--- src/rtl/fft_delay_line_if.sv ---
// fft_delay_line_if: control, sample and status bundle for the runtime-configurable delay line
interface fft_delay_line_if #(
  parameter int CHANNELS = 2,
  parameter int WIDTH    = 16,
  parameter int DW       = 4
);
  logic                      en;
  logic                      flush;
  logic                      load_cfg;
  logic [DW-1:0]             delay_sel;
  logic                      in_valid;
  logic [CHANNELS*WIDTH-1:0] in_data;
  logic                      out_valid;
  logic [CHANNELS*WIDTH-1:0] out_data;
  logic [DW-1:0]             cfg_delay;
  logic                      primed;
  modport master (
    output en, flush, load_cfg, delay_sel, in_valid, in_data,
    input  out_valid, out_data, cfg_delay, primed
  );
  modport slave (
    input  en, flush, load_cfg, delay_sel, in_valid, in_data,
    output out_valid, out_data, cfg_delay, primed
  );
endinterface

--- src/rtl/fft_delay_line.sv ---
// fft_delay_line: multi-lane delay line with runtime delay select, valid tracking, stall and flush
module fft_delay_line #(
  parameter int CHANNELS  = 2,
  parameter int WIDTH     = 16,
  parameter int MAX_DEPTH = 8,
  parameter int DW        = $clog2(MAX_DEPTH + 1)
) (
  input logic             clk,
  input logic             rst_n,
  fft_delay_line_if.slave b
);
  logic [CHANNELS*WIDTH-1:0] data_q [MAX_DEPTH];
  logic [CHANNELS*WIDTH-1:0] data_d [MAX_DEPTH];
  logic [MAX_DEPTH-1:0]      vld_q, vld_d;
  logic [DW-1:0]             cfg_q, cfg_d, cnt_q, cnt_d, sel_sat;
  assign sel_sat     = b.delay_sel > DW'(MAX_DEPTH) ? DW'(MAX_DEPTH) : b.delay_sel;
  assign b.cfg_delay = cfg_q;
  assign b.primed    = cnt_q == cfg_q;
  // Load and flush both invalidate the chain; data bits are kept to avoid a wide clear
  always_comb begin
    data_d = data_q;
    vld_d  = vld_q;
    cnt_d  = cnt_q;
    cfg_d  = b.load_cfg ? sel_sat : cfg_q;
    if (b.load_cfg || b.flush) begin
      vld_d = '0;
      cnt_d = '0;
    end else if (b.en) begin
      data_d[0] = b.in_data;
      vld_d[0]  = b.in_valid;
      for (int k = 1; k < MAX_DEPTH; k++) begin
        data_d[k] = data_q[k-1];
        vld_d[k]  = vld_q[k-1];
      end
      cnt_d = cnt_q < cfg_q ? cnt_q + DW'(1) : cnt_q;
    end
  end
  always_ff @(posedge clk or negedge rst_n) begin
    if (!rst_n) begin
      for (int k = 0; k < MAX_DEPTH; k++) data_q[k] <= '0;
      vld_q <= '0;
      cfg_q <= DW'(1);
      cnt_q <= '0;
    end else begin
      data_q <= data_d;
      vld_q  <= vld_d;
      cfg_q  <= cfg_d;
      cnt_q  <= cnt_d;
    end
  end
  // Delay 0 bypasses the chain combinationally; otherwise tap stage D-1
  always_comb begin
    b.out_data  = b.in_data;
    b.out_valid = b.in_valid;
    for (int k = 0; k < MAX_DEPTH; k++) begin
      if (cfg_q == DW'(k + 1)) begin
        b.out_data  = data_q[k];
        b.out_valid = vld_q[k];
      end
    end
  end
endmodule

--- src/flat_wrapper.sv ---
// flat-port wrapper written by rule: the top's interface ports become plain ports
module fft_delay_line_flat 
#(
  parameter int CHANNELS  = 2,
  parameter int WIDTH     = 16,
  parameter int MAX_DEPTH = 8,
  parameter int DW        = $clog2(MAX_DEPTH + 1)
)
  (clk, rst_n, b_en, b_flush, b_load_cfg, b_delay_sel, b_in_valid, b_in_data, b_out_valid, b_out_data, b_cfg_delay, b_primed);
  fft_delay_line_if #(.CHANNELS(CHANNELS), .WIDTH(WIDTH), .DW(DW)) b_i ();
  input logic clk;
  input logic rst_n;
  input wire logic [$bits(b_i.en)-1:0] b_en;
  input wire logic [$bits(b_i.flush)-1:0] b_flush;
  input wire logic [$bits(b_i.load_cfg)-1:0] b_load_cfg;
  input wire logic [$bits(b_i.delay_sel)-1:0] b_delay_sel;
  input wire logic [$bits(b_i.in_valid)-1:0] b_in_valid;
  input wire logic [$bits(b_i.in_data)-1:0] b_in_data;
  output wire logic [$bits(b_i.out_valid)-1:0] b_out_valid;
  output wire logic [$bits(b_i.out_data)-1:0] b_out_data;
  output wire logic [$bits(b_i.cfg_delay)-1:0] b_cfg_delay;
  output wire logic [$bits(b_i.primed)-1:0] b_primed;
  assign b_i.en = b_en;
  assign b_i.flush = b_flush;
  assign b_i.load_cfg = b_load_cfg;
  assign b_i.delay_sel = b_delay_sel;
  assign b_i.in_valid = b_in_valid;
  assign b_i.in_data = b_in_data;
  assign b_out_valid = b_i.out_valid;
  assign b_out_data = b_i.out_data;
  assign b_cfg_delay = b_i.cfg_delay;
  assign b_primed = b_i.primed;
  fft_delay_line #(.CHANNELS(CHANNELS), .WIDTH(WIDTH), .MAX_DEPTH(MAX_DEPTH), .DW(DW)) u_core (.clk(clk), .rst_n(rst_n), .b(b_i));
endmodule
--- config.mk ---
export PLATFORM = ihp-sg13g2
export DESIGN_NAME = fft_delay_line_flat
export DESIGN_NICKNAME = d
export VERILOG_FILES = /design/src/rtl/fft_delay_line_if.sv /design/src/rtl/fft_delay_line.sv /design/src/flat_wrapper.sv
export SDC_FILE = /design/constraint.sdc
export NUM_CORES = 1
export LEC_CHECK = 0
export ABC_AREA = 1
export BUFFER_PORTS_ARGS = -buffer_cell sg13g2_buf_4
export CAP_MARGIN = 20
export CORE_ASPECT_RATIO = 1.25
export CORE_MARGIN = 18
export CORE_UTILIZATION = 55
export DETAILED_ROUTE_END_ITERATION = 8
export MAX_ROUTING_LAYER = Metal4
export PLACE_DENSITY_LB_ADDON = 0.3
export SLEW_MARGIN = 10
export SYNTH_ARGS = -nofsm -noshare
export SYNTH_HDL_FRONTEND = slang
export SYNTH_SLANG_ARGS = --single-unit
--- constraint.sdc ---
create_clock -name clk -period 2.5 [get_ports clk]
set_input_delay 0.625 -clock clk [delete_from_list [all_inputs] [get_ports clk]]
set_output_delay 0.625 -clock clk [all_outputs]
set_load 0.02 [all_outputs]
### Yosys cells after proc, flatten, opt, wreduce, memory -nomap -nowiden

Index checks and enable logic that the tools add are counted.

| operators by class | value |
|---|---|
| $lt $le $gt $ge | 2 |
| bitwise logic cells | 1 |
| reductions and logical operators | 5 |
| muxes and demuxes | 22 |
| equality and inequality tests | 9 |
| add/subtract/negate cells | 1 |

Operators with widths:

| kind | number |
|---|---|
| 32-bit 2-to-1 mux | 8 |
| 4-bit by 3-bit == test with 1-bit output (second input constant) | 4 |
| 4-bit 2-to-1 mux | 4 |
| 8-bit 2-to-1 mux | 2 |
| 4-bit by 2-bit == test with 1-bit output (second input constant) | 2 |
| 1-bit 2-to-1 mux | 8 |
| 4-bit by 1-bit adder with 4-bit output (second input constant) | 1 |
| 4-bit by 1-bit == test with 1-bit output (second input constant) | 1 |
| 4-bit == test | 1 |
| 4-bit == test (second input constant) | 1 |
| 4-bit greater-than comparator (second input constant) | 1 |
| 4-bit less-than comparator | 1 |
| 2-bit AND reduction | 2 |
| 2-bit nonzero test | 2 |
| 1-bit logical OR | 1 |
| 1-bit NOT | 1 |

| storage, ports and cells | value |
|---|---|
| output and inout bits | 38 |
| logic and storage cells | 51 |
| input port bits | 42 |
| register bits after elaboration | 272 |

### Depth between registers and ports, before layout

Gate-level depths: netlist (run 1).

| depth | value |
|---|---|
| depth in word-level cells | 9 |
| depth in mapped cells | 16 |
| mapped depth without buffers | 13 |

### Least setup slack after synthesis (run 1)

OpenSTA, ideal clock, no wires.

| timing | value |
|---|---|
| path type | reg2out |
| start | reg u_core.cfg_q[1], in the netlist u_core.b.cfg_delay[1] |
| end | out b_out_data[10] |
| required time | 1.875 ns |
| stages on the path, launching flop included | 16 |
| arrival time | 1.175 ns |
| slack | 0.700 ns |
| buffers on the path | 3 |
| cell sequence | dfrbpq_1 > buf_8 > nor2_2 > nand2_2 > buf_8 > buf_16 > nand2_2 > o21ai_1 > a21oi_1 > nand2_1 > nand2_2 > nand2_2 > nand2_2 > nand2_2 > nand2_2 > nand2_2 |

| between the ends | value |
|---|---|
| longest elaborated chain between the ends | 9 |
| elaborated cells on any way between the ends | 16 |
| those cells by class | eq/ne: 8; mux: 8 |

RTL lines:

| element | RTL line | source |
|---|---|---|
| start, declared | fft_delay_line.sv:15 | `logic [DW-1:0] cfg_q, cfg_d, cnt_q, cnt_d, sel_sat;` |
| start signal, assigned | fft_delay_line.sv:47 | `cfg_q <= cfg_d;` |
| 4-bit by 1-bit == test with 1-bit output | fft_delay_line.sv:56 | `if (cfg_q == DW'(k + 1)) begin` |
| 32-bit 2-to-1 mux (7 in series) | fft_delay_line.sv:56 |  |
| 32-bit 2-to-1 mux (*) | fft_delay_line.sv:56 |  |
| end, declared | flat_wrapper.sv:20 | `output wire logic [$bits(b_i.out_data)-1:0] b_out_data;` |

Every way passes the cells marked *; elsewhere a longest branch is shown, timed or not.

### Worst setup path after layout (run 1)

| timing | value |
|---|---|
| start | reg u_core.cfg_q[2], in the netlist u_core.b.cfg_delay[2] |
| end | out b_out_data[21] |

Same word-level chain as after synthesis.

==> summary.md, run 1 <==
| Metric | Value |
|---|---|
| Mapped cell area | 25800 sq um |
| Vias in the first global route | 12300 |
| Critical Path RT | 1880 ps |
| Diodes inserted | 0 |
| Largest family of logic cells by synthesized area | simple AND/OR/NAND/NOR gates |
| Layout Area Growth over Synthesis | 15.8% |
| DR DRC count | 0 |
| CP max FO | 8 |
| # hold bufs at CTS | 0 |
| CTS Root Cell | buf_8 |
| Routability cong. | 0.589 |
| Commonest non-fill, non-tap cell in the layout | a21oi_1 |
| Remaining global-route overflow | 0 |
| Global-route wire length before repair | 73600 um |
| Area fraction in and, or, nand and nor cells after synthesis | 0.224 |
| Average wire per standard cell | 23.0 um |
| Io pins | 80 |
| Mux cell area share after synthesis | 0.00421 |
| Pins over their fanout limit | 0 |
| Startpoint Class | register |
| Post-layout util | 0.650 |
| Setup violators final | 0 |
| Endpoints failing hold | 0 |
| CTS sink count | 272 |
| Buffers on Ports | 79 |
| Int Power | 10.2 mW |
| Part of the power in the clock network | 0.302 |
| Share of layout cells above drive strength 1 | 0.217 |
| Antenna Nets Post-Route | 0 |
| Flop pwr share | 0.568 |
| Vias | 11600 |
| Hold WC Path Type | reg2reg |
| Die ar. | 64000 sq um |
| Iteration-0 DRC Markers | 562 |
| CTS H-Tree Depth | 3 |
| Least-Margin Pin Slew | 452 ps |
| Crit path DAT | 1730 ps |
| Rows | 63 |
| DRT Wirelength | 45800 um |
| Status | complete, no violations |
| CTS tree | done |
| Peak supply drop | 0.00887 V |
| Slew Limit Fails | 0 |
| Largest net degree at the start of global routing | 9 |
| Slew HR | 0.820 |
| Routed vias/inst | 5.85 |
| P_sw | 2.54 mW |
| Compound-Gate Fraction of Synth Area | 0.166 |
| Power Dens Cells | 426 nW/um^2 |
| Worst Skew | 8.33 ps |
| Post-DP HPWL | 34700 um |
| Logic pwr share | 0.130 |
| Die width | 230 um |
| Initial antenna violation count | 0 |
| Fin Hold WS | 280 ps |
| Tmin final | 2360 ps |
| Initial core utilization | 0.561 |
| Yosys reg bits | 272 |
| Most used DFF post-synth | dfrbpq_1 |
| Clock-pin slew on the worst setup and hold paths | 20 ps |
| Post-Syn Nets | 1757 |
| Library cells used by synthesis | 26 |
| GRT Overall Usage | 0.129 |
| Post-synthesis sequential area ratio | 0.515 |
| Sw frac | 0.199 |
| CTS buffer count | 43 |
| Core box area | 46100 sq um |
| CP Class | reg2out |
| Worst-Skew Late Latency | 310 ps |
| Most frequent cells in the layout | a21oi_1, dfrbpq_1, nand2_1, nand2_2, buf_1 |
| Critical Path End Type | output pin |
| Final Cycle Share | 0.942 |
| Lkg Pwr | 1220 nW |
| Syn. warnings | 1 |
| NumNets Final | 2030 |
| Cell count after synthesis | 1715 |
| Fmax achieved | 424 MHz |
| Max_cap viols | 0 |
| Clock buffer depth | 3 |
| Syn avg cell area | 15.1 sq um |
| TAP cells | 0 |
| Pre-antenna DRT Iters | 5 |
| XOR/XNOR Fraction of Synth Area | 0 |
| Die H | 278 um |
-- cell type report --
cell class | count | area, sq um
Sequential cell | 272 | 13300
Multi-Input combinational cell | 1149 | 10200
Inverter | 180 | 994
Clock buffer | 49 | 2030
Timing Repair Buffer | 342 | 3360
Fill cell | 2316 | 16100
-- cell families (layout without fill, tap and decap cells) --
kind of cell | Yosys count | count (layout)
flops | 272 | 272
simple gates | 669 | 669
mux | 6 | 6
compound gates | 474 | 474
buf+inv | 294 | 571
-- per-layer routing --
| metal | vias up | global-route usage | wire, um |
|---|---|---|---|
| Metal1 | 6249 | - | - |
| Metal2 | 5246 | 0.213 | 23200 |
| Metal3 | 152 | 0.165 | 21800 |
| Metal4 | 0 | 0.0000671 | 779 |
| Metal5 | - | - | 0 |
-- stage by stage --
step                TNS [ps]  instance area (sq um)  cells  setup WS (ps)  total power, mW
floorplan                  0                  25800   1715            700             8.29
global placement           0                  27700   1931            289             8.82
detailed placement         0                  27700   1931            305             8.91
CTS                        0                  29800   1982           24.8             12.8
global route           -20.2                  29900   1992          -6.59             13.2
finish                     0                  29900   1992            144             12.7
-- cells in the mapped netlist (5+ instances only) --
cell type | n | area [sq um]
buf_2 | 78 | 708
nand2_1 | 269 | 1950
dfrbpq_1 | 272 | 13300
nand2b_2 | 7 | 102
mux2_1 | 6 | 109
buf_16 | 5 | 227
nor2_1 | 140 | 1020
nand2_2 | 222 | 2420
buf_8 | 8 | 189
o21ai_1 | 199 | 1810
inv_1 | 176 | 958
a21oi_1 | 273 | 2480
nand3_1 | 15 | 136
buf_1 | 18 | 131
-- critical path, cell delays in order, from the launching register on --
cell and delay, ps:
dfrbpq_2 210, inv_1 80, nor2_1 110, inv_1 100, nor2_2 80, buf_8 100
buf_1 130, buf_2 160, a21oi_1 60, nand2_1 70, nand2_2 50, nand2_2 50
nand2_2 60, nand2_2 40, nand2_2 40, buf_4 80
-- power by group through the flow --
stage               sequential, mW  clock, mW  combinational [mW]
floorplan                     7.19          0                1.10
global placement              7.25          0                1.58
detailed placement            7.27          0                1.64
CTS                           7.24       3.87                1.66
global route                  7.30       4.02                1.86
finish                        7.23       3.85                1.66
-- registers in the layout, indices dropped and copies added (netlist names) --
signal              count
u_core.vld_q            8
u_core.b.cfg_delay      4
u_core.cnt_q            4
u_core.data_q         256
-- path summary, 6_finish.rpt --
check	start	to	slack (ps)	depth (start not counted)
setup / recovery	u_core.b.cfg_delay[2]	b_out_data[21]	140	15
hold / removal	u_core.data_q[214]	u_core.data_q[182]	280	2
setup reg to reg	u_core.b.cfg_delay[3]	u_core.cnt_q[2]	1230	8
hold reg to reg	u_core.data_q[214]	u_core.data_q[182]	280	2
max in group asynchronous	rst_n	u_core.data_q[174]	1180	4
min in group asynchronous	rst_n	u_core.data_q[254]	550	1
-- timing repair --
item,CTS,global route
setup buffers,2,10
gates resized for setup,2,16
hold endpoints to repair,0,0
pin swaps,1,4
setup endpoints to repair,25,33
gates cloned,0,0
(Power assumes the default switching activity.)
==> run 2, diff against run 1 <==
--- a/config.mk
+++ b/config.mk
@@ -11,6 +11,7 @@
 export CORE_ASPECT_RATIO = 1.25
 export CORE_MARGIN = 18
 export CORE_UTILIZATION = 55
+export CTS_BUF_LIST = sg13g2_buf_16
 export DETAILED_ROUTE_END_ITERATION = 8
 export MAX_ROUTING_LAYER = Metal4
 export PLACE_DENSITY_LB_ADDON = 0.3
==> run 2 against run 1 <==
Net effect:
- total power rose by 2.3%
- fmax rose by 1.2%
- clock skew fell by 3.2 ps
- sequential power barely moved
- hold slack improved by 0.66 ps
- die area did not move
- global-route usage barely moved
- largest power group unchanged
==> summary.md, run 2 (synthesized netlist as in run 1, its figures left out) <==
| Metric | Value |
|---|---|
| Lkg Pwr | 1220 nW (-0.21%) |
| Most frequent cells in the layout | a21oi_1, dfrbpq_1, nand2_1, nand2_2, buf_1 |
| Critical Path End Type | output pin |
| Die width | 230 um (unchanged) |
| Slew Limit Fails | 0 (unchanged) |
| Peak supply drop | 0.0262 V (+200%) |
| Remaining global-route overflow | 0 (unchanged) |
| Vias in the first global route | 12300 (-0.0082%) |
| P_sw | 2.57 mW (+1.1%) |
| Hold WC Path Type | reg2reg |
| CTS sink count | 272 (unchanged) |
| Fmax achieved | 430 MHz (+1.2%) |
| DRT Wirelength | 45700 um (-0.12%) |
| WHS Endpoint | u_core.data_q[182] |
| Core box area | 46100 sq um (unchanged) |
| Flop pwr share | 0.555 (-0.013) |
| Post-Layout Inst Area | 30100 sq um (+0.64%) |
| Reg-to-Reg Start | u_core.b.cfg_delay[3] |
| Average wire per standard cell | 22.9 um (-0.12%) |
| Layout Area Growth over Synthesis | 16.5% |
| Startpoint Class | register |
| Antenna Nets Post-Route | 0 (unchanged) |
| Crit path DAT | 1700 ps (-30 ps) |
| Least-Margin Pin Slew | 454 ps (+1.96 ps) |
| Sw frac | 0.197 (-0.00233) |
| Die H | 278 um (unchanged) |
| Setup violators final | 0 (unchanged) |
| Endpoints failing hold | 0 (unchanged) |
| Clock buffer depth | 3 (unchanged) |
| Dpl ws | 305 ps (unchanged) |
| Slew HR | 0.819 (about the same) |
| CTS Root Cell | buf_16 |
| Part of the power in the clock network | 0.318 (+0.016) |
| Global-route wire length before repair | 73900 um (+0.36%) |
| Initial antenna violation count | 0 (unchanged) |
| Placed inst area | 27700 sq um (unchanged) |
| Tmin final | 2330 ps (-28.8 ps) |
| Share of layout cells above drive strength 1 | 0.216 (-0.00100) |
| Clock-pin slew on the worst setup and hold paths | 20 ps (about the same) |
| Critical Path RT | 1880 ps (about the same) |
| Commonest non-fill, non-tap cell in the layout | a21oi_1 |
| Int Power | 10.5 mW (+2.6%) |
| Reg2reg path depth | 8 (unchanged) |
| Buffers on Ports | 79 (unchanged) |
| Final Cycle Share | 0.931 (-0.0115) |
| Rows | 63 (unchanged) |
| NumNets Final | 2030 (unchanged) |
| Worst Skew | 5.13 ps (-3.20 ps) |
| Post-DP HPWL | 34700 um (unchanged) |
| Hold path depth | 2 (unchanged) |
| Io pins | 80 (unchanged) |
| Hold_sp | u_core.data_q[214] |
| Power Dens Cells | 433 nW/um^2 (+1.7%) |
| CP max FO | 8 (unchanged) |
| RR Endpoint | u_core.cnt_q[2] |
| Die ar. | 64000 sq um (unchanged) |
| Status | complete, no violations |
| Largest net degree at the start of global routing | 9 (unchanged) |
| Routability cong. | 0.589 (unchanged) |
| Largest register FFs | 256 (unchanged) |
| Vias | 11700 (+0.27%) |
| Pre-antenna DRT Iters | 4 (-1) |
| Iteration-0 DRC Markers | 555 (-1.2%) |
| Diodes inserted | 0 (unchanged) |
| Routed vias/inst | 5.86 (+0.27%) |
| CTS buffer count | 43 (unchanged) |
| R2r setup slk | 1270 ps (+40 ps) |
| CP Class | reg2out |
| Biggest regs | u_core.data_q (256), u_core.vld_q (8) |
| CTS tree | done |
| Final worst setup slack | 173 ps (+28.8 ps) |
| CTS H-Tree Depth | 3 (unchanged) |
| # hold bufs at CTS | 0 (unchanged) |
| Initial core utilization | 0.561 (unchanged) |
| Max_cap viols | 0 (unchanged) |
| Most flop-heavy register | u_core.data_q |
| Pins over their fanout limit | 0 (unchanged) |
| TAP cells | 0 (unchanged) |
| Worst-Skew Late Latency | 260 ps (-50 ps) |
| DR DRC count | 0 (unchanged) |
| Logic pwr share | 0.127 (-0.003) |
| GRT Overall Usage | 0.129 (+0.000497) |
==> run 2: changes by cell type in the layout (fill, tap and decap cells not counted) <==
cell,change
buf_4,+3
a21oi_2,-1
buf_8,-10
buf_1,-1
buf_2,-1
dfrbpq_2,-2
buf_16,+9
a21oi_1,+1
dfrbpq_1,+2
==> run 2: how the worst max path moves through the flow <==
stage / startpoint / to / slack (ps) / cells past startpoint
after global routing: u_core.b.cfg_delay[2] / b_out_data[0] / -20 / 14
after global placement: b_load_cfg / u_core.data_q[179] / 290 / 10
after CTS: u_core.b.cfg_delay[1] / b_out_data[0] / 40 / 14
after floorplan: u_core.b.cfg_delay[1] / b_out_data[10] / 700 / 15
final: u_core.b.cfg_delay[2] / b_out_data[0] / 170 / 14
after detailed placement: u_core.b.cfg_delay[2] / b_out_data[0] / 310 / 14
==> run 2: worst max-delay path, cell delays in order (launching register included) <==
cell and delay [ps]:
dfrbpq_1 220, nor2_2 140, nand2_2 110, buf_4 120
buf_2 140, o21ai_1 120, a21oi_1 110, nand2_1 60
nand2_1 90, nand2_2 50, nand2_2 50, nand2_2 40
nand2_2 50, nand2_2 30, buf_4 100
==> run 2: area by class of cell <==
| type | instances | area (sq um) |
|---|---|---|
| Inverter | 180 | 994 |
| Clock buffer | 49 | 2220 |
| Multi-Input combinational cell | 1149 | 10200 |
| Sequential cell | 272 | 13300 |
| Fill cell | 2285 | 15900 |
| Timing Repair Buffer | 342 | 3360 |
==> run 2: per-stage QoR <==
| step | instances | power [mW] | utilization | hold WS (ps) | TNS [ps] |
|---|---|---|---|---|---|
| final | 1992 | 13.0 | 0.654 | 280 | 0 |
| after global routing | 1992 | 13.5 | 0.654 | 292 | -18.3 |
| after CTS | 1982 | 13.1 | 0.651 | 277 | 0 |
| after detailed placement | 1931 | 8.91 | 0.602 | 277 | 0 |
| after global placement | 1931 | 8.82 | 0.602 | 272 | 0 |
| after floorplan | 1715 | 8.29 | - | 268 | 0 |
==> run 2: power by group through the flow <==
stage | clock (mW) | combinational (mW) | sequential [mW]
finish | 4.15 | 1.66 | 7.24
global route | 4.33 | 1.87 | 7.30
CTS | 4.18 | 1.67 | 7.24
detailed placement | 0 | 1.64 | 7.27
global placement | 0 | 1.58 | 7.25
floorplan | 0 | 1.10 | 7.19
==> run 2: what timing repair did <==
item | in CTS | in global routing
setup buffers | 2 | 10
endpoints found under the setup margin | 5 | 33
gates cloned | 0 | 0
endpoints found under the hold margin | 0 | 0
pin swaps | 1 | 3
gates resized for setup | 1 | 13
==> run 2: metal layers <==
metal | vias to the layer above | track usage | wire length (um) | share of wire
Metal3 | 157 | 0.165 | 21800 | 0.48
Metal2 | 5271 | 0.214 | 23000 | 0.50
Metal4 | 0 | 0 | 960 | 0.021
Metal5 | - | - | 0 | 0
Metal1 | 6251 | - | - | -
